==> config.mk <==
export PLATFORM = asap7
export DESIGN_NAME = lsu_ctrl_flat
export DESIGN_NICKNAME = d
export VERILOG_FILES = /design/src/rtl/lsu_ctrl_pkg.sv /design/src/rtl/lsu_ctrl_if.sv /design/src/rtl/lsu_ctrl_align.sv /design/src/rtl/lsu_ctrl.sv /design/src/flat_wrapper.sv
export SDC_FILE = /design/constraint.sdc
export NUM_CORES = 1
export LEC_CHECK = 0
export ABC_AREA = 1
export BUFFER_PORTS_ARGS = -buffer_cell BUFx3_ASAP7_75t_R
export CELL_PAD_IN_SITES_DETAIL_PLACEMENT = 0
export CELL_PAD_IN_SITES_GLOBAL_PLACEMENT = 1
export CORE_MARGIN = 3
export CORE_UTILIZATION = 44
export CORNER = BC
export DETAILED_ROUTE_END_ITERATION = 6
export PLACE_DENSITY = 0.9
export SETUP_SLACK_MARGIN = 20.0
export SYNTH_ARGS = -nofsm -noshare
export SYNTH_HDL_FRONTEND = slang
export SYNTH_HIERARCHICAL = 1
export SYNTH_MINIMUM_KEEP_SIZE = 0
export SYNTH_SLANG_ARGS = --single-unit
==> constraint.sdc <==
# times in ps, capacitances in fF
create_clock -name clk -period 410 [get_ports clk]
set_input_delay 41 -clock clk [delete_from_list [all_inputs] [get_ports clk]]
set_output_delay 41 -clock clk [all_outputs]
set_load 1 [all_outputs]
==> src/rtl/lsu_ctrl_pkg.sv <==
// Shared definitions for the load/store unit: funct3 codes, FSM states,
// fault causes and the illegal-width decode.
package lsu_ctrl_pkg;

  localparam int LSU_ADDR_W = 12;

  localparam logic [2:0] F3_B  = 3'b000;
  localparam logic [2:0] F3_H  = 3'b001;
  localparam logic [2:0] F3_W  = 3'b010;
  localparam logic [2:0] F3_BU = 3'b100;
  localparam logic [2:0] F3_HU = 3'b101;

  typedef enum logic [2:0] {
    ST_IDLE  = 3'd0,
    ST_LOAD  = 3'd1,
    ST_SW_WR = 3'd2,
    ST_RMW   = 3'd3,
    ST_ERR   = 3'd4,
    ST_DONE  = 3'd5
  } state_e;

  typedef enum logic [1:0] {
    FLT_NONE  = 2'd0,
    FLT_MIS   = 2'd1,
    FLT_RANGE = 2'd2,
    FLT_ILL   = 2'd3
  } fault_e;

  // Stores only know B/H/W; loads additionally accept the unsigned B/H codes.
  function automatic logic is_illegal(input logic we, input logic [2:0] funct3);
    if (we) return !(funct3 inside {F3_B, F3_H, F3_W});
    else    return  (funct3 inside {3'b011, 3'b110, 3'b111});
  endfunction

endpackage

==> src/rtl/lsu_ctrl_if.sv <==
// Bundle of the execute-stage request/response signals and the word-RAM port.
// master = core + RAM side, slave = the load/store unit.
interface lsu_ctrl_if;
  logic        req;
  logic        we;
  logic [2:0]  funct3;
  logic [31:0] addr;
  logic [31:0] wdata;
  logic        busy;
  logic        done;
  logic [31:0] rdata;
  logic [1:0]  fault;
  logic [31:0] ram_addr;
  logic        ram_wr_sig;
  logic [31:0] ram_wr_data;
  logic [31:0] ram_rd_data;

  modport master (
    output req, we, funct3, addr, wdata, ram_rd_data,
    input  busy, done, rdata, fault, ram_addr, ram_wr_sig, ram_wr_data
  );

  modport slave (
    input  req, we, funct3, addr, wdata, ram_rd_data,
    output busy, done, rdata, fault, ram_addr, ram_wr_sig, ram_wr_data
  );
endinterface

==> src/rtl/lsu_ctrl_align.sv <==
// Combinational datapath of the LSU: fault decode, load lane extract/extend
// and sub-word store merge into the old RAM word.
module lsu_ctrl_align
  import lsu_ctrl_pkg::*;
#(
  parameter int ADDR_W = LSU_ADDR_W
) (
  input  logic        i_we,
  input  logic [2:0]  i_funct3,
  input  logic [31:0] i_addr,
  input  logic [31:0] i_rd_word,
  input  logic [31:0] i_wdata,
  output fault_e      o_fault,
  output logic [31:0] o_load_data,
  output logic [31:0] o_merge_data
);

  logic        w_illegal;
  logic        w_misaligned;
  logic        w_out_of_range;
  logic [31:0] w_shifted;

  assign w_illegal      = is_illegal(i_we, i_funct3);
  assign w_misaligned   = ((i_funct3[1:0] == 2'b01) && i_addr[0]) ||
                          ((i_funct3[1:0] == 2'b10) && (i_addr[1:0] != 2'b00));
  assign w_out_of_range = |i_addr[31:ADDR_W];

  // Only the highest-priority cause is reported.
  always_comb begin
    if (w_illegal)           o_fault = FLT_ILL;
    else if (w_misaligned)   o_fault = FLT_MIS;
    else if (w_out_of_range) o_fault = FLT_RANGE;
    else                     o_fault = FLT_NONE;
  end

  assign w_shifted = i_rd_word >> {i_addr[1:0], 3'b000};

  always_comb begin
    case (i_funct3)
      F3_B:    o_load_data = {{24{w_shifted[7]}},  w_shifted[7:0]};
      F3_H:    o_load_data = {{16{w_shifted[15]}}, w_shifted[15:0]};
      F3_BU:   o_load_data = {24'h0, w_shifted[7:0]};
      F3_HU:   o_load_data = {16'h0, w_shifted[15:0]};
      default: o_load_data = w_shifted;
    endcase
  end

  // NOTE: every always_comb output gets a default first so no path leaves it unassigned (no latch).
  always_comb begin
    o_merge_data = i_rd_word;
    case (i_funct3)
      F3_B:    o_merge_data[{i_addr[1:0], 3'b000} +: 8]  = i_wdata[7:0];
      F3_H:    o_merge_data[{i_addr[1], 4'b0000} +: 16] = i_wdata[15:0];
      default: o_merge_data = i_wdata;
    endcase
  end

endmodule

==> src/rtl/lsu_ctrl.sv <==
// Load/store unit: turns RV32I byte/half/word accesses into word-only RAM
// cycles, with read-modify-write for sub-word stores and fault reporting.
module lsu_ctrl
  import lsu_ctrl_pkg::*;
#(
  parameter int ADDR_W = LSU_ADDR_W
) (
  input  logic      clk,
  input  logic      reset_n,
  lsu_ctrl_if.slave bus
);

  state_e      r_state;
  state_e      w_next;
  logic [31:0] r_addr_q;
  logic [31:0] r_wdata_q;
  logic [2:0]  r_funct3_q;
  logic        r_we_q;
  logic [31:0] r_rdata;
  fault_e      r_fault;

  logic        w_idle;
  logic        w_accept;
  logic [31:0] w_sel_addr;
  logic [2:0]  w_sel_funct3;
  logic        w_sel_we;
  fault_e      w_fault;
  logic [31:0] w_load_data;
  logic [31:0] w_merge_data;

  assign w_idle   = (r_state == ST_IDLE);
  assign w_accept = w_idle && bus.req;

  // In IDLE the live request is decoded (RAM read starts in the accept cycle);
  // afterwards everything works from the latched copy.
  assign w_sel_addr   = w_idle ? bus.addr   : r_addr_q;
  assign w_sel_funct3 = w_idle ? bus.funct3 : r_funct3_q;
  assign w_sel_we     = w_idle ? bus.we     : r_we_q;

  lsu_ctrl_align #(.ADDR_W(ADDR_W)) u_align (
    .i_we         (w_sel_we),
    .i_funct3     (w_sel_funct3),
    .i_addr       (w_sel_addr),
    .i_rd_word    (bus.ram_rd_data),
    .i_wdata      (r_wdata_q),
    .o_fault      (w_fault),
    .o_load_data  (w_load_data),
    .o_merge_data (w_merge_data)
  );

  // NOTE: sequential state uses non-blocking assignments so every flop samples pre-edge values.
  always_ff @(posedge clk or negedge reset_n) begin
    if (!reset_n) r_state <= ST_IDLE;
    else          r_state <= w_next;
  end

  always_comb begin
    w_next = r_state;
    case (r_state)
      ST_IDLE: begin
        if (bus.req) begin
          if (w_fault != FLT_NONE)  w_next = ST_ERR;
          else if (!bus.we)         w_next = ST_LOAD;
          else if (bus.funct3 == F3_W) w_next = ST_SW_WR;
          else                      w_next = ST_RMW;
        end
      end
      ST_LOAD, ST_SW_WR, ST_RMW, ST_ERR: w_next = ST_DONE;
      ST_DONE: w_next = ST_IDLE;
      default: w_next = ST_IDLE;
    endcase
  end

  // Outputs decoded from registered state; the RAM write strobe exists only in SW_WR/RMW.
  always_comb begin
    bus.busy        = !w_idle;
    bus.done        = (r_state == ST_DONE);
    bus.ram_addr    = w_sel_addr;
    bus.ram_wr_sig  = 1'b0;
    bus.ram_wr_data = r_wdata_q;
    case (r_state)
      ST_SW_WR: begin
        bus.ram_wr_sig  = 1'b1;
        bus.ram_wr_data = r_wdata_q;
      end
      ST_RMW: begin
        bus.ram_wr_sig  = 1'b1;
        bus.ram_wr_data = w_merge_data;
      end
      default: ;
    endcase
  end

  always_ff @(posedge clk or negedge reset_n) begin
    if (!reset_n) begin
      r_addr_q   <= '0;
      r_wdata_q  <= '0;
      r_funct3_q <= '0;
      r_we_q     <= 1'b0;
      r_rdata    <= '0;
      r_fault    <= FLT_NONE;
    end else begin
      if (w_accept) begin
        r_addr_q   <= bus.addr;
        r_wdata_q  <= bus.wdata;
        r_funct3_q <= bus.funct3;
        r_we_q     <= bus.we;
      end
      if (r_state == ST_LOAD) r_rdata <= w_load_data;
      if (r_state == ST_ERR)       r_fault <= w_fault;
      else if (r_state == ST_DONE) r_fault <= FLT_NONE;
    end
  end

  assign bus.rdata = r_rdata;
  assign bus.fault = r_fault;

endmodule
==> src/flat_wrapper.sv <==
// flat-port wrapper written by rule: the top's interface ports become plain ports
module lsu_ctrl_flat import lsu_ctrl_pkg::*;
#(
  parameter int ADDR_W = LSU_ADDR_W
)
  (clk, reset_n, bus_req, bus_we, bus_funct3, bus_addr, bus_wdata, bus_ram_rd_data, bus_busy, bus_done, bus_rdata, bus_fault, bus_ram_addr, bus_ram_wr_sig, bus_ram_wr_data);
  lsu_ctrl_if bus_i ();
  input  logic clk;
  input  logic reset_n;
  input wire logic [$bits(bus_i.req)-1:0] bus_req;
  input wire logic [$bits(bus_i.we)-1:0] bus_we;
  input wire logic [$bits(bus_i.funct3)-1:0] bus_funct3;
  input wire logic [$bits(bus_i.addr)-1:0] bus_addr;
  input wire logic [$bits(bus_i.wdata)-1:0] bus_wdata;
  input wire logic [$bits(bus_i.ram_rd_data)-1:0] bus_ram_rd_data;
  output wire logic [$bits(bus_i.busy)-1:0] bus_busy;
  output wire logic [$bits(bus_i.done)-1:0] bus_done;
  output wire logic [$bits(bus_i.rdata)-1:0] bus_rdata;
  output wire logic [$bits(bus_i.fault)-1:0] bus_fault;
  output wire logic [$bits(bus_i.ram_addr)-1:0] bus_ram_addr;
  output wire logic [$bits(bus_i.ram_wr_sig)-1:0] bus_ram_wr_sig;
  output wire logic [$bits(bus_i.ram_wr_data)-1:0] bus_ram_wr_data;
  assign bus_i.req = bus_req;
  assign bus_i.we = bus_we;
  assign bus_i.funct3 = bus_funct3;
  assign bus_i.addr = bus_addr;
  assign bus_i.wdata = bus_wdata;
  assign bus_i.ram_rd_data = bus_ram_rd_data;
  assign bus_busy = bus_i.busy;
  assign bus_done = bus_i.done;
  assign bus_rdata = bus_i.rdata;
  assign bus_fault = bus_i.fault;
  assign bus_ram_addr = bus_i.ram_addr;
  assign bus_ram_wr_sig = bus_i.ram_wr_sig;
  assign bus_ram_wr_data = bus_i.ram_wr_data;
  lsu_ctrl #(.ADDR_W(ADDR_W)) u_core (.clk(clk), .reset_n(reset_n), .bus(bus_i));
endmodule
==> asap7_excerpts/config.mk <==
# From asap7/config.mk (excerpt)
# A value set with ?= is a default, which the design's own settings replace.
export DONT_USE_CELLS          = *x1p*_ASAP7* *xp*_ASAP7*
export DONT_USE_CELLS          += SDF* ICG*
export IO_PLACER_H             ?= M4
export IO_PLACER_V             ?= M5
export PLACE_DENSITY ?= 0.60
export MIN_ROUTING_LAYER       ?= M2
export MIN_CLK_ROUTING_LAYER   ?= M4
export MAX_ROUTING_LAYER       ?= M7
==> asap7_excerpts/tech.lef <==
# From asap7/lef/asap7_tech_1x_201209.lef (excerpt)
LAYER M1
  TYPE ROUTING ;
  DIRECTION VERTICAL ;
  PITCH 0.036 ;
  WIDTH 0.018 ;
END M1
LAYER M2
  TYPE ROUTING ;
  DIRECTION HORIZONTAL ;
  WIDTH 0.018 ;
  PITCH 0.045 0.036 ;
END M2
LAYER M3
  TYPE ROUTING ;
  DIRECTION VERTICAL ;
  PITCH 0.036 ;
  WIDTH 0.018 ;
END M3
LAYER M4
  TYPE ROUTING ;
  DIRECTION HORIZONTAL ;
  PITCH 0.048 ;
  WIDTH 0.024 ;
END M4
LAYER M5
  TYPE ROUTING ;
  DIRECTION VERTICAL ;
  PITCH 0.048 ;
  WIDTH 0.024 ;
END M5
LAYER M6
  TYPE ROUTING ;
  DIRECTION HORIZONTAL ;
  PITCH 0.064 ;
  WIDTH 0.032 ;
END M6
LAYER M7
  TYPE ROUTING ;
  DIRECTION VERTICAL ;
  PITCH 0.064 ;
  WIDTH 0.032 ;
  TYPE ROUTING ;
  DIRECTION VERTICAL ;
END M7
# From asap7/lef/asap7sc7p5t_28_R_1x_220121a.lef (excerpt)
SITE asap7sc7p5t
  CLASS CORE ;
  SIZE 0.054 BY 0.270 ;
END asap7sc7p5t
==> asap7_excerpts/setRC.tcl <==
# From asap7/setRC.tcl (excerpt)
# Resistance in kohm and capacitance in fF, per um of wire. Final timing uses extracted values instead.
set_layer_rc -layer M2 -resistance 4.62311E-02 -capacitance 1.84542E-01
set_layer_rc -layer M3 -resistance 3.63251E-02 -capacitance 1.53955E-01
set_layer_rc -layer M4 -resistance 2.03083E-02 -capacitance 1.89434E-01
set_layer_rc -layer M5 -resistance 1.93005E-02 -capacitance 1.71593E-01
set_layer_rc -layer M6 -resistance 1.18619E-02 -capacitance 1.76146E-01
set_layer_rc -layer M7 -resistance 1.25311E-02 -capacitance 1.47030E-01
set_wire_rc -signal -resistance 3.23151E-02 -capacitance 1.73323E-01
set_wire_rc -clock -resistance 5.13971E-02 -capacitance 1.44549E-01
==> asap7_excerpts/cells.lib <==
/* An excerpt, not the whole library; the values are those that the flow read. It holds, for a
   selection of cell families, the type with the most total area after synthesis (run 1). It also
   covers part of the worst setup path after layout (run 1). Some of that path's arcs have their
   delay table, in full. Units and nominal conditions, the same in each file, are given once. Other
   cells, attributes and tables are omitted. */
/* asap7/lib/NLDM/asap7sc7p5t_AO_RVT_FF_nldm_211120.lib.gz */
library (asap7sc7p5t_AO_RVT_FF_nldm_211120) {
  delay_model : table_lookup;
  capacitive_load_unit (1,ff);
  leakage_power_unit : "1pW";
  time_unit : "1ps";
  voltage_unit : "1V";
  nom_temperature : 0;
  nom_voltage : 0.77;
  operating_conditions (PVT_0P77V_0C) {
    process : 1;
    temperature : 0;
    voltage : 0.77;
  }
  lu_table_template (delay_template_7x7_x1) {
    variable_1 : input_net_transition;
    variable_2 : total_output_net_capacitance;
  }
  cell (AO21x1_ASAP7_75t_R) {
    area : 0.08748;
    leakage_power () {
      value : 82.0151;
    }
    pin (Y) {
      direction : output;
      function : "(A1 * A2) + (B)";
      timing () {
        related_pin : "A1";
        timing_sense : positive_unate;
        timing_type : combinational;
        cell_rise (delay_template_7x7_x1) {
          index_1 ("5, 10, 20, 40, 80, 160, 320");
          index_2 ("0.72, 1.44, 2.88, 5.76, 11.52, 23.04, 46.08");
          values ( \
            "12.3055, 14.5756, 18.6417, 26.3407, 41.4758, 71.6442, 131.91", \
            "13.1817, 15.4555, 19.5162, 27.1924, 42.3259, 72.4991, 132.773", \
            "14.6324, 16.9478, 21.0517, 28.7675, 43.9163, 74.0792, 134.357", \
            "16.6418, 18.9863, 23.1403, 30.9362, 46.1613, 76.3499, 136.627", \
            "19.4189, 21.8306, 26.0481, 33.8641, 49.1102, 79.3977, 139.703", \
            "22.4473, 25.0522, 29.416, 37.2563, 52.5083, 82.8766, 143.398", \
            "24.9463, 27.905, 32.6417, 40.7703, 56.2426, 86.6612, 147.136" \
          );
        }
      }
    }
    pin (A1) {
      direction : input;
      capacitance : 0.620008;
    }
    pin (A2) {
      direction : input;
      capacitance : 0.634173;
    }
    pin (B) {
      direction : input;
      capacitance : 0.634463;
    }
  }
}
/* asap7/lib/NLDM/asap7sc7p5t_INVBUF_RVT_FF_nldm_220122.lib.gz */
library (asap7sc7p5t_INVBUF_RVT_FF_nldm_211120) {
  cell (INVx1_ASAP7_75t_R) {
    area : 0.04374;
    leakage_power () {
      value : 32.6162;
    }
    pin (Y) {
      direction : output;
      function : "!A";
    }
    pin (A) {
      direction : input;
      capacitance : 0.683716;
    }
  }
}
/* asap7/lib/NLDM/asap7sc7p5t_OA_RVT_FF_nldm_211120.lib.gz */
library (asap7sc7p5t_OA_RVT_FF_nldm_211120) {
  cell (OAI21x1_ASAP7_75t_R) {
    area : 0.11664;
    leakage_power () {
      value : 91.5746;
    }
    pin (Y) {
      direction : output;
      function : "(!A1 * !A2) + (!B)";
    }
    pin (A1) {
      direction : input;
      capacitance : 1.23921;
    }
    pin (A2) {
      direction : input;
      capacitance : 1.07892;
    }
    pin (B) {
      direction : input;
      capacitance : 1.37889;
    }
  }
}
/* asap7/lib/NLDM/asap7sc7p5t_SIMPLE_RVT_FF_nldm_211120.lib.gz */
library (asap7sc7p5t_SIMPLE_RVT_FF_nldm_250407) {
  lu_table_template (delay_template_7x7) {
    variable_1 : input_net_transition;
    variable_2 : total_output_net_capacitance;
  }
  cell (NAND2x1_ASAP7_75t_R) {
    area : 0.08748;
    cell_leakage_power : 73.0228;
    leakage_power () {
      value : 73.0228;
    }
    pin (Y) {
      direction : output;
      function : "(!A) + (!B)";
    }
    pin (A) {
      direction : input;
      capacitance : 1.07898;
    }
    pin (B) {
      direction : input;
      capacitance : 1.08055;
    }
  }
  cell (OR2x2_ASAP7_75t_R) {
    area : 0.08748;
    pin (Y) {
      direction : output;
      function : "(A) + (B)";
      timing () {
        related_pin : "B";
        timing_sense : positive_unate;
        timing_type : combinational;
        cell_rise (delay_template_7x7) {
          index_1 ("5, 10, 20, 40, 80, 160, 320");
          index_2 ("1.44, 2.88, 5.76, 11.52, 23.04, 46.08, 92.16");
          values ( \
            "13.5232, 15.8733, 20.0137, 27.7897, 43.0677, 73.4896, 134.273", \
            "15.043, 17.3886, 21.5341, 29.3215, 44.5975, 75.0388, 135.819", \
            "17.8193, 20.1622, 24.3099, 32.0981, 47.3896, 77.8063, 138.588", \
            "21.6832, 24.0893, 28.3038, 36.1642, 51.4196, 81.8846, 142.66", \
            "26.7702, 29.2902, 33.576, 41.4152, 56.7025, 87.1543, 147.935", \
            "33.2783, 36.071, 40.5396, 48.4281, 63.6392, 94.0728, 154.962", \
            "41.3801, 44.5787, 49.4787, 57.5926, 72.8219, 103.213, 164.019" \
          );
        }
      }
    }
    pin (A) {
      direction : input;
      capacitance : 0.574119;
    }
    pin (B) {
      direction : input;
      capacitance : 0.572042;
    }
  }
}
/* asap7/lib/NLDM/asap7sc7p5t_SEQ_RVT_FF_nldm_220123.lib */
library (asap7sc7p5t_SEQ_RVT_FF_nldm_220123) {
  cell (DFFASRHQNx1_ASAP7_75t_R) {
    area : 0.37908;
    leakage_power () {
      value : 190.671;
    }
    pin (QN) {
      direction : output;
      function : "IQN";
    }
    pin (CLK) {
      direction : input;
      capacitance : 0.503152;
    }
    pin (D) {
      direction : input;
      capacitance : 0.623429;
    }
    pin (RESETN) {
      direction : input;
      capacitance : 0.802909;
    }
    pin (SETN) {
      direction : input;
      capacitance : 1.16446;
    }
    ff (IQN,IQNN) {
      clear : "!SETN";
      clocked_on : "CLK";
      next_state : "!D";
      preset : "!RESETN";
    }
  }
}
After elaboration in Yosys (flattened, before gate mapping)

Cells that the tools add are included.
Widths: inputs -> output; s select.

Flip-flop bits (word level): 105
Bits of input ports: 103
Output and inout port bits: 101
Word-level logic and storage cells: 66

$add $sub $neg: 2
Eq/ne operators: 16
Shift-type cells: 5
Multiplexer cells: 20
Reductions and logical operators: 16

Operator list:

| kind                    | number |
|---|---|
| $pmux 32 s4             | 1 |
| $bwmux 32               | 2 |
| $mux 32                 | 2 |
| $pmux 32 s2             | 1 |
| $shift 16x7->32 const A | 1 |
| $shift 8x7->32 const A  | 1 |
| $shiftx 16x7->32        | 1 |
| $shiftx 8x7->32         | 1 |
| $shr 32x5->32           | 1 |
| $reduce_or 20->1        | 1 |
| $eq 3x3->1 const B      | 6 |
| $eq 3x2->1 const B      | 5 |
| $neg 5->7               | 2 |
| $mux 3                  | 4 |
| $mux 2                  | 5 |
| $eq 3x1->1 const B      | 2 |
| $logic_not 3->1         | 2 |
| $pmux 3 s2              | 1 |
| $reduce_bool 2->1       | 3 |
| $reduce_bool 3->1       | 2 |
| $mux 1                  | 4 |
| $reduce_or 4->1         | 1 |
| $logic_and 1x1->1       | 3 |
| $eq 2x1->1 const B      | 1 |
| other kinds (5)         | 6 |

Longest topological paths before layout

Gate-level depths: netlist (run 1).

Depth in word-level cells: 11
Gate-level depth with buffers: 15
Depth with buffers taken out: 14

Hierarchy

Netlist (run 1), hierarchy kept.

Modules (own cells, without submodules):

| module         | instances | cells an instance | area an instance (sq um) | sequential area each (sq um) |
|---|---|---|---|---|
| lsu_ctrl       | 1         | 603               | 83.179                   | 39.803 |
| lsu_ctrl_align | 1         | 424               | 40.766                   | 0.000 |

Worst setup path after synthesis (run 1)

OpenSTA, ideal clock, no wires.

Path kind: register to output
Start point: register u_core.r_state[1]
End point: output bus_ram_wr_data[14]
Arrival: 299.4 ps
Data required time: 369.0 ps
Setup slack: 69.6 ps
Cell stages (with the launch flop): 12
Path buffers: 3
Path through: DFFASRHQNx1 NAND3x2 BUFx2 BUFx2 OA21x2 NOR2x2 INVx1 AO21x1 BUFx3 NAND2x1 NAND3x1 OA21x2

RTL lines:

| item                                                 | RTL line             | source |
|---|---|---|
| from (decl)                                          | lsu_ctrl.sv:13       | `state_e r_state;` |
| from (signal assigned)                               | lsu_ctrl.sv:54       | `else r_state <= w_next;` |
| $logic_not 3->1 (*)                                  | lsu_ctrl.sv:31       | `assign w_idle = (r_state == ST_IDLE);` |
| $mux 3 (*)                                           | lsu_ctrl.sv:37       | `assign w_sel_funct3 = w_idle ? bus.funct3 : r_funct3_q;` |
| net u_core.w_sel_funct3[1]                           | lsu_ctrl.sv:25       | `logic [2:0] w_sel_funct3;` |
| $eq 3x1->1 / $logic_not 3->1 (equally long branches) | lsu_ctrl_align.sv:51 | `case (i_funct3)` |
| $pmux 32 s2 (*)                                      | lsu_ctrl_align.sv:51 |  |
| net u_core.w_merge_data[14]                          | lsu_ctrl.sv:29       | `logic [31:0] w_merge_data;` |
| $mux 32 (*)                                          | lsu_ctrl.sv:81       | `case (r_state)` |
| to (decl)                                            | flat_wrapper.sv:22   | `output wire logic [$bits(bus_i.ram_wr_data)-1:0] bus_ram_wr_data;` |

The timed path passes the listed nets; every way through them passes the cells marked *.

Worst setup path after layout (run 1)

Start point: register u_core.r_state[0]
End point: output bus_ram_wr_data[31]

Word-level cells in the longest chain between the ends: 7

RTL lines:

| item                                     | RTL line                                   | source |
|---|---|---|
| $logic_not 3->1 (*)                      | lsu_ctrl.sv:31                             |  |
| $mux 32                                  | lsu_ctrl.sv:36                             | `assign w_sel_addr = w_idle ? bus.addr : r_addr_q;` |
| $neg 5->7, on equally long branches      | lsu_ctrl_align.sv:53, lsu_ctrl_align.sv:52 |  |
| $shiftx 16x7->32 (tied with other cells) | lsu_ctrl_align.sv:53                       | `F3_H: o_merge_data[{i_addr[1], 4'b0000} +: 16] = i_wdata[15:0];` |
| $bwmux 32, on equally long branches      | lsu_ctrl_align.sv:53, lsu_ctrl_align.sv:52 |  |
| $pmux 32 s2 (*)                          | lsu_ctrl_align.sv:51                       |  |
| net u_core.w_merge_data[31]              | lsu_ctrl.sv:29                             |  |
| $mux 32 (*)                              | lsu_ctrl.sv:81                             |  |

Marked as above.

The excerpt's cells in the synthesized netlist (run 1)

Instances and area:

| library cell                  | number | area (sq um) |
|---|---|---|
| DFFASRHQNx1                   | 105    | 39.803 |
| NAND2x1                       | 307    | 26.856 |
| OAI21x1                       | 124    | 14.463 |
| INVx1                         | 138    | 6.036 |
| AO21x1                        | 67     | 5.861 |
| OR2x2                         | 3      | 0.262 |
| types not in the excerpt (21) | 283    | 30.662 |
| all cells                     | 1027   | 123.945 |

Slew, load and delay along the final worst setup path (run 1)

Loads are pin plus wire capacitance. Wire resistance can move a delay away from a plain table lookup.

Path kind: register to output
Clock arrival at the launching flip-flop: 51.8 ps

Arcs:

| library cell | pins      | edge in and out | wire delay to the input (ps) | input transition (ps) | output load (fF) | arc delay (ps) |
|---|---|---|---|---|---|---|
| DFFASRHQNx1  | CLK to QN | rise to fall    | 0.0                          | 28.7                  | 6.20             | 63.5 |
| NAND3x2      | B to Y    | fall to rise    | 0.6                          | 43.9                  | 10.99            | 35.2 |
| NAND2x1      | B to Y    | rise to fall    | 1.5                          | 47.2                  | 0.72             | 9.2 |
| OA21x2       | B to Y    | fall to fall    | 0.1                          | 12.9                  | 3.66             | 18.1 |
| BUFx4f       | A to Y    | fall to fall    | 0.1                          | 14.7                  | 52.49            | 39.3 |
| NAND2x1      | A to Y    | fall to rise    | 8.9                          | 82.1                  | 2.53             | 32.2 |
| OR2x2        | B to Y    | rise to rise    | 0.2                          | 35.9                  | 0.68             | 19.6 |
| AO21x1       | A1 to Y   | rise to rise    | 0.1                          | 7.5                   | 1.93             | 16.3 |
| NAND3x1      | A to Y    | rise to fall    | 0.3                          | 15.0                  | 1.02             | 8.0 |
| OA21x2       | A1 to Y   | fall to fall    | 0.1                          | 11.2                  | 1.11             | 17.7 |
| BUFx3        | A to Y    | fall to fall    | 0.1                          | 9.1                   | 1.77             | 13.8 |

Arrival: 336.8 ps
Data required time: 369.0 ps
Setup slack: 32.2 ps

==> flow_metrics.tcl, run 1 <==
set metrics [dict create \
    n_antenna_cell 0 \
    timing.fmax_mhz 2650 \
    rsz0062_at_grt "false" \
    crit_fanout 48 \
    outcome "complete, no violations" \
    seqPwrFrac_pct 20.8 \
    worstPathRequired_ps 369 \
    fin_setup_tns_ps 0 \
    r2r_setup_slack_ps 62 \
    antenna_left 0 \
    synth.yosys.seq_area_share_pct 32.1 \
    drc_errors 0 \
    die-width_um 22.8 \
    pwr_density_cell_mw_per_mm2 24800 \
    rr_worst_depth 10 \
    dpl.hpwl_um 2830 \
    grt_overflow_total 0 \
    htree_levels 3 \
    clk_pin_slew_ps 29 \
    synth-seq-cells 105 \
    setup_viol 0 \
    drv_slew 0 \
    avgSynthCellArea_um2 0.121 \
    nNetsFinal 1476 \
    dieHeight_um 22.8 \
    vias_per_cell 6.61 \
    ctsRootBufferMaster "BUFx4" \
    fin_crit_ps 378 \
    cts_buffers 9 \
    hold_start "bus_we" \
    syn_to_final_growth_pct 25.0 \
    reg2reg_from "u_core/r_state[0]" \
    numPlacedInstances 1408 \
    min_delay_path_depth 3 \
    coreArea_um2 276 \
    rows 61 \
    arrival_ps 337 \
    synth-main-ff-cell "DFFASRHQNx1" \
    clock_skew_ps 5.55 \
    cts_num_sinks 105 \
    clkLatencyLatePin_ps 54 \
    crit_start "u_core/r_state[0]" \
    p_comb_share_pct 73.0 \
    grt_pass1_wl_um 5250 \
    crit_type "reg -> out" \
    worstMarginPinSlew_ps 219 \
    synthCells 1027 \
    cp-end-kind "primary output" \
    synth_area_um2 124 \
    initial_core_util_pct 45.0 \
    whs_endpoint "u_core/r_we_q" \
    firstDrtPassIters 4 \
    hp-class "in -> reg" \
    wl_m4_um 546 \
    mostFrequentLayoutCell "NAND2x1" \
    p_switching_w 0.00195 \
    wl_m3_um 1560 \
    async_flop_share_pct 100 \
    final-instance-count-excl-fill 1500 \
    ir_drop_mv 7.55 \
    grt_max_degree 74 \
    cts_tree "built" \
    wirelength_um 3560 \
    start_kind "flop" \
    grtUsageTotal_pct 8.12 \
    layout_common_cells "307 x NAND2x1, 219 x BUFx3, 137 x INVx1, 124 x OAI21x1" \
    leakage_nw 82.0 \
    yosysUniqueCellTypes 27 \
    min_period_over_period_pct 92.1 \
    drive_above_1_share_pct 29.8 \
    ctsLongestPathBuffers 2 \
    grt_pass1_vias 9081 \
    maxCapViolCount 0 \
    n_fill_cell 1513 \
    gp_congestion 0.582 \
    dieArea_um2 519 \
    wl_per_cell_um 2.37 \
    drt_iter0_markers 255 \
    p_int_w 0.00190 \
    portBuffers 203 \
    slew-limit-headroom_pct 31.5 \
    wl_m2_um 1220 \
    p_clk_share_pct 6.2 \
    swShare_pct 50.7 \
    hold_viol 0 \
    via_count 9908 \
    num_io_pins 204 \
    r2r-end "u_core/bus.rdata[18]" \
    ys_warn_count 34 \
]
## cell usage after synthesis (5+ instances only)
library cell | number | area share (%)
DFFASRHQNx1 | 105 | 32
AOI21x1 | 8 | 0.75
INVx2 | 5 | 0.24
NOR2x1 | 33 | 2.3
BUFx3 | 17 | 1.2
OAI21x1 | 124 | 12
AO21x1 | 67 | 4.7
INVx1 | 138 | 4.9
NAND3x1 | 49 | 6.3
AND3x1 | 7 | 0.49
AO22x1 | 8 | 0.85
OA21x2 | 68 | 5.6
BUFx2 | 41 | 2.4
OR4x1 | 9 | 0.74
NAND2x1 | 307 | 22
AND2x2 | 13 | 0.92
AOI22x1 | 8 | 0.94
## sequential cells by signal, summed over array words and instances (netlist names)
signal and flops:
u_core/bus.rdata 32, u_core/r_addr_q 32, u_core/r_wdata_q 32, u_core/r_funct3_q 3, u_core/r_state 3, u_core/bus.fault 2
u_core/r_we_q 1
## worst max path at each step
stage,cells after the start,slack [ps],end
after floorplan,11,70,bus_ram_wr_data[14]
after global routing,11,20,bus_ram_wr_data[29]
after CTS,9,21,bus_ram_wr_data[29]
final,10,32,bus_ram_wr_data[31]
after global placement,10,35,u_core/bus.rdata[30]
after detailed placement,10,29,u_core/bus.rdata[30]
## through the flow
step	util (%)	setup slack [ps]	power [W]	area, um2	hold WS [ps]
after floorplan	-	69.6	0.00298	128	24.1
after CTS	55.9	20.8	0.00383	154	0.0296
after global placement	53.0	34.7	0.00356	146	39.1
after global routing	56.2	19.9	0.00401	155	1.16
after detailed placement	53.0	29.4	0.00358	146	39.2
final	56.2	32.2	0.00385	155	3.08
## kinds of logic (layout without fill, tap and decap cells)
logic type                Yosys count  count (layout)  synth area share [%]
buffers and inverters             206             452                  9.23
and+or+nand+nor                   429             430                  33.7
xor gates and xnor gates            1               1                 0.129
other                               1             105                0.0353
DFF                               105             105                  32.1
AOI/OAI and AO/OA                 285             285                  24.8
## power by group through the flow
stage	Combinational, W	Sequential (W)	Clock [W]
2_1_floorplan	0.00219	0.000792	0
3_3_place_gp	0.00275	0.000810	0
3_5_place_dp	0.00276	0.000813	0
4_1_cts	0.00279	0.000800	0.000241
5_1_grt	0.00295	0.000811	0.000250
6_report	0.00281	0.000799	0.000240
## area by class of cell
cell class | instances | area, um2 | share of cell area (%)
multi-input cells | 716 | 72.9 | 47.0
flip-flops and latches | 105 | 39.8 | 25.7
repair buffers | 293 | 24.9 | 16.1
inverters | 143 | 6.40 | 4.13
tie cells | 105 | 4.59 | 2.96
well taps | 122 | 3.56 | 2.30
clock inverters | 7 | 1.90 | 1.22
clock buffers | 9 | 0.919 | 0.593
## worst max-delay path, stage by stage, from the launching register on
cell and delay [ps]:
DFFASRHQNx1 64, NAND3x2 35, NAND2x1 9, OA21x2 18, BUFx4f 39, NAND2x1 32
OR2x2 20, AO21x1 16, NAND3x1 8, OA21x2 18, BUFx3 14
## layer usage
metal	vias to the layer above	global-route usage [%]
M1	3843	-
M2	5316	17.0
M3	624	14.8
M4	123	4.98
M5	2	3.38
M6	0	0
M7	-	0
## repair_timing
action,in CTS,in global routing
hold endpoints to repair,68,5
resized for setup,5,5
pin swaps,0,2
cloned,0,1
endpoints found under the setup margin,30,32
setup buffers,1,5
hold buffers,67,2
Note: power is estimated with default switching activity, not from simulation.
==> run 2, diff against run 1 <==
==> constraint.sdc (replaced) <==
# times in ps, capacitances in fF
create_clock -name clk -period 410 [get_ports clk]
set_input_delay 123 -clock clk [delete_from_list [all_inputs] [get_ports clk]]
set_output_delay 123 -clock clk [all_outputs]
set_load 1 [all_outputs]
==> run 2 against run 1 <==
Final cell count down 0.47%; combinational power up 14%; clock skew down 1.7 ps; flip-flop and latch count unchanged; the flow now finishes with violations (negative setup slack); design area up 1.7%; critical path depth up 1; fmax down 10%; routed wire length up 2.8%; via count up 1.7%; first-iteration DRC count down 34%; global-route usage about the same.
==> flow_metrics.tcl, run 2 (synthesis gave the netlist of run 1 again) <==
set metrics [dict create \
    outcome "finished with violations" \
    violations "negative setup slack" \
    wl_m4_um 569 \
    ctsLongestPathBuffers 2 \
    grt_pass1_vias 9053 \
    grt_pass1_wl_um 5230 \
    num_io_pins 204 \
    dpl.hpwl_um 2920 \
    vias_per_cell 6.75 \
    layout_common_cells "286 x NAND2x1, 249 x BUFx3, 136 x INVx1, 124 x OAI21x1" \
    clk_pin_slew_ps 25 \
    hold_viol 0 \
    cts_num_sinks 105 \
    arrival_ps 298 \
    wl_m3_um 1630 \
    cp-end-kind "primary output" \
    start_kind "flop" \
    clkLatencyLatePin_ps 52 \
    drt_iter0_markers 169 \
    place_area_um2 149 \
    cpMaxStageDelayCell "DFFASRHQNx1" \
    p_switching_w 0.00205 \
    ir_drop_mv 8.03 \
    antenna_left 0 \
    p_int_w 0.00215 \
    path_buf_inv 4 \
    crit_fanout 8 \
    drv_slew 0 \
    htree_levels 3 \
    seqPwrFrac_pct 18.9 \
    worstMarginPinSlew_ps 131 \
    nNetsFinal 1470 \
    initial_core_util_pct 45.0 \
    rsz0062_at_grt "true" \
    cts_tree "built" \
    grt_overflow_total 0 \
    setup_viol 29 \
    p_clk_share_pct 5.1 \
    ctsRootBufferMaster "BUFx4" \
    wl_m2_um 1240 \
    maxCapViolCount 0 \
    wl_per_cell_um 2.45 \
    firstDrtPassIters 4 \
    min_period_over_period_pct 103 \
    swShare_pct 48.9 \
    hp-class "reg -> reg" \
    portBuffers 203 \
    clock_skew_ps 3.84 \
    cpPeakStageDelay_ps 54 \
    total_power_w 0.00420 \
    drc_errors 0 \
    leakage_nw 88.8 \
    coreArea_um2 276 \
    wirelength_um 3660 \
    numPlacedInstances 1432 \
    worstPathRequired_ps 287 \
    fin_ws_ps -10.9 \
    slew-limit-headroom_pct 59.1 \
    via_count 10100 \
    pwr_density_cell_mw_per_mm2 26600 \
    drive_above_1_share_pct 31.0 \
    dieArea_um2 519 \
    fin_crit_ps 421 \
    path_cells "BUFx3, NAND3x2, OA21x2, INVx4, NAND2x2, BUFx6f, NAND2x1, AO21x1, NAND3x1, OA21x2, BUFx3" \
    dieHeight_um 22.8 \
    cts_buffers 9 \
    grt_max_degree 68 \
    final_area_um2 158 \
    n_antenna_cell 0 \
    timing.fmax_mhz 2380 \
    grtUsageTotal_pct 8.16 \
    rows 61 \
    ctsHoldBuffers 0 \
    gp_congestion 0.580 \
    cp_top_family "buffers and inverters" \
    syn_to_final_growth_pct 27.2 \
    final-instance-count-excl-fill 1493 \
    p_comb_share_pct 75.9 \
    crit_type "reg -> out" \
    die-width_um 22.8 \
    mostFrequentLayoutCell "NAND2x1" \
]
## run 2: layer usage
| layer | global-route usage [%] | up-vias | part of all wire (%) |
|---|---|---|---|
| M4 | 5.29 | 128 | 16 |
| M5 | 3.24 | 4 | 6.0 |
| M6 | 0 | 0 | 0 |
| M2 | 16.7 | 5458 | 34 |
| M1 | - | 3832 | - |
| M3 | 15.0 | 651 | 44 |
| M7 | 0 | - | 0 |
## run 2: per-stage QoR
stage,hold slack [ps],util (%),TNS (ps),setup WS (ps)
after floorplan,38.0,-,0,20.1
final,39.8,57.2,-162,-10.9
after CTS,39.9,55.8,-101,-6.64
after detailed placement,39.3,54.1,0,1.84
after global placement,39.1,54.1,0,3.57
after global routing,40.9,57.2,-409,-18.4
## run 2: cell type report
class,count,area (um2)
multi-input combinational,717,74.3
tap,122,3.56
timing repair buffer,285,27.3
clock inverter,5,0.496
sequential,105,39.8
inverter,143,6.50
tie,105,4.59
clock buffer,10,1.09
timing repair inverter,1,0.0583
fill,1561,118
## run 2: what timing repair did
item	4_1_cts	5_1_grt
endpoints found under the hold margin	0	0
setup endpoints to repair	63	62
pin swaps	8	15
cloned	4	6
gates resized for setup	19	41
setup buffers	16	20
## run 2: power groups by stage
stage	logic (W)	registers [W]	clock network [W]
finish	0.00319	0.000794	0.000215
global route	0.00332	0.000806	0.000227
CTS	0.00301	0.000795	0.000218
detailed placement	0.00287	0.000813	0
global placement	0.00285	0.000809	0
floorplan	0.00221	0.000792	0
## run 2: path summary, 6_finish.rpt
path / slack, ps / depth (start not counted) / startpoint / endpoint
max: -11 / 11 / u_core/r_state[1] / bus_ram_wr_data[14]
min reg2reg: 40 / 1 / u_core/r_addr_q[25] / u_core/r_addr_q[25]
max reg2reg: 81 / 13 / u_core/r_state[1] / u_core/bus.rdata[24]
min: 40 / 1 / u_core/r_addr_q[25] / u_core/r_addr_q[25]
max in group asynchronous: 248 / 2 / reset_n / u_core/r_wdata_q[27]
min in group asynchronous: 81 / 1 / reset_n / u_core/r_addr_q[23]
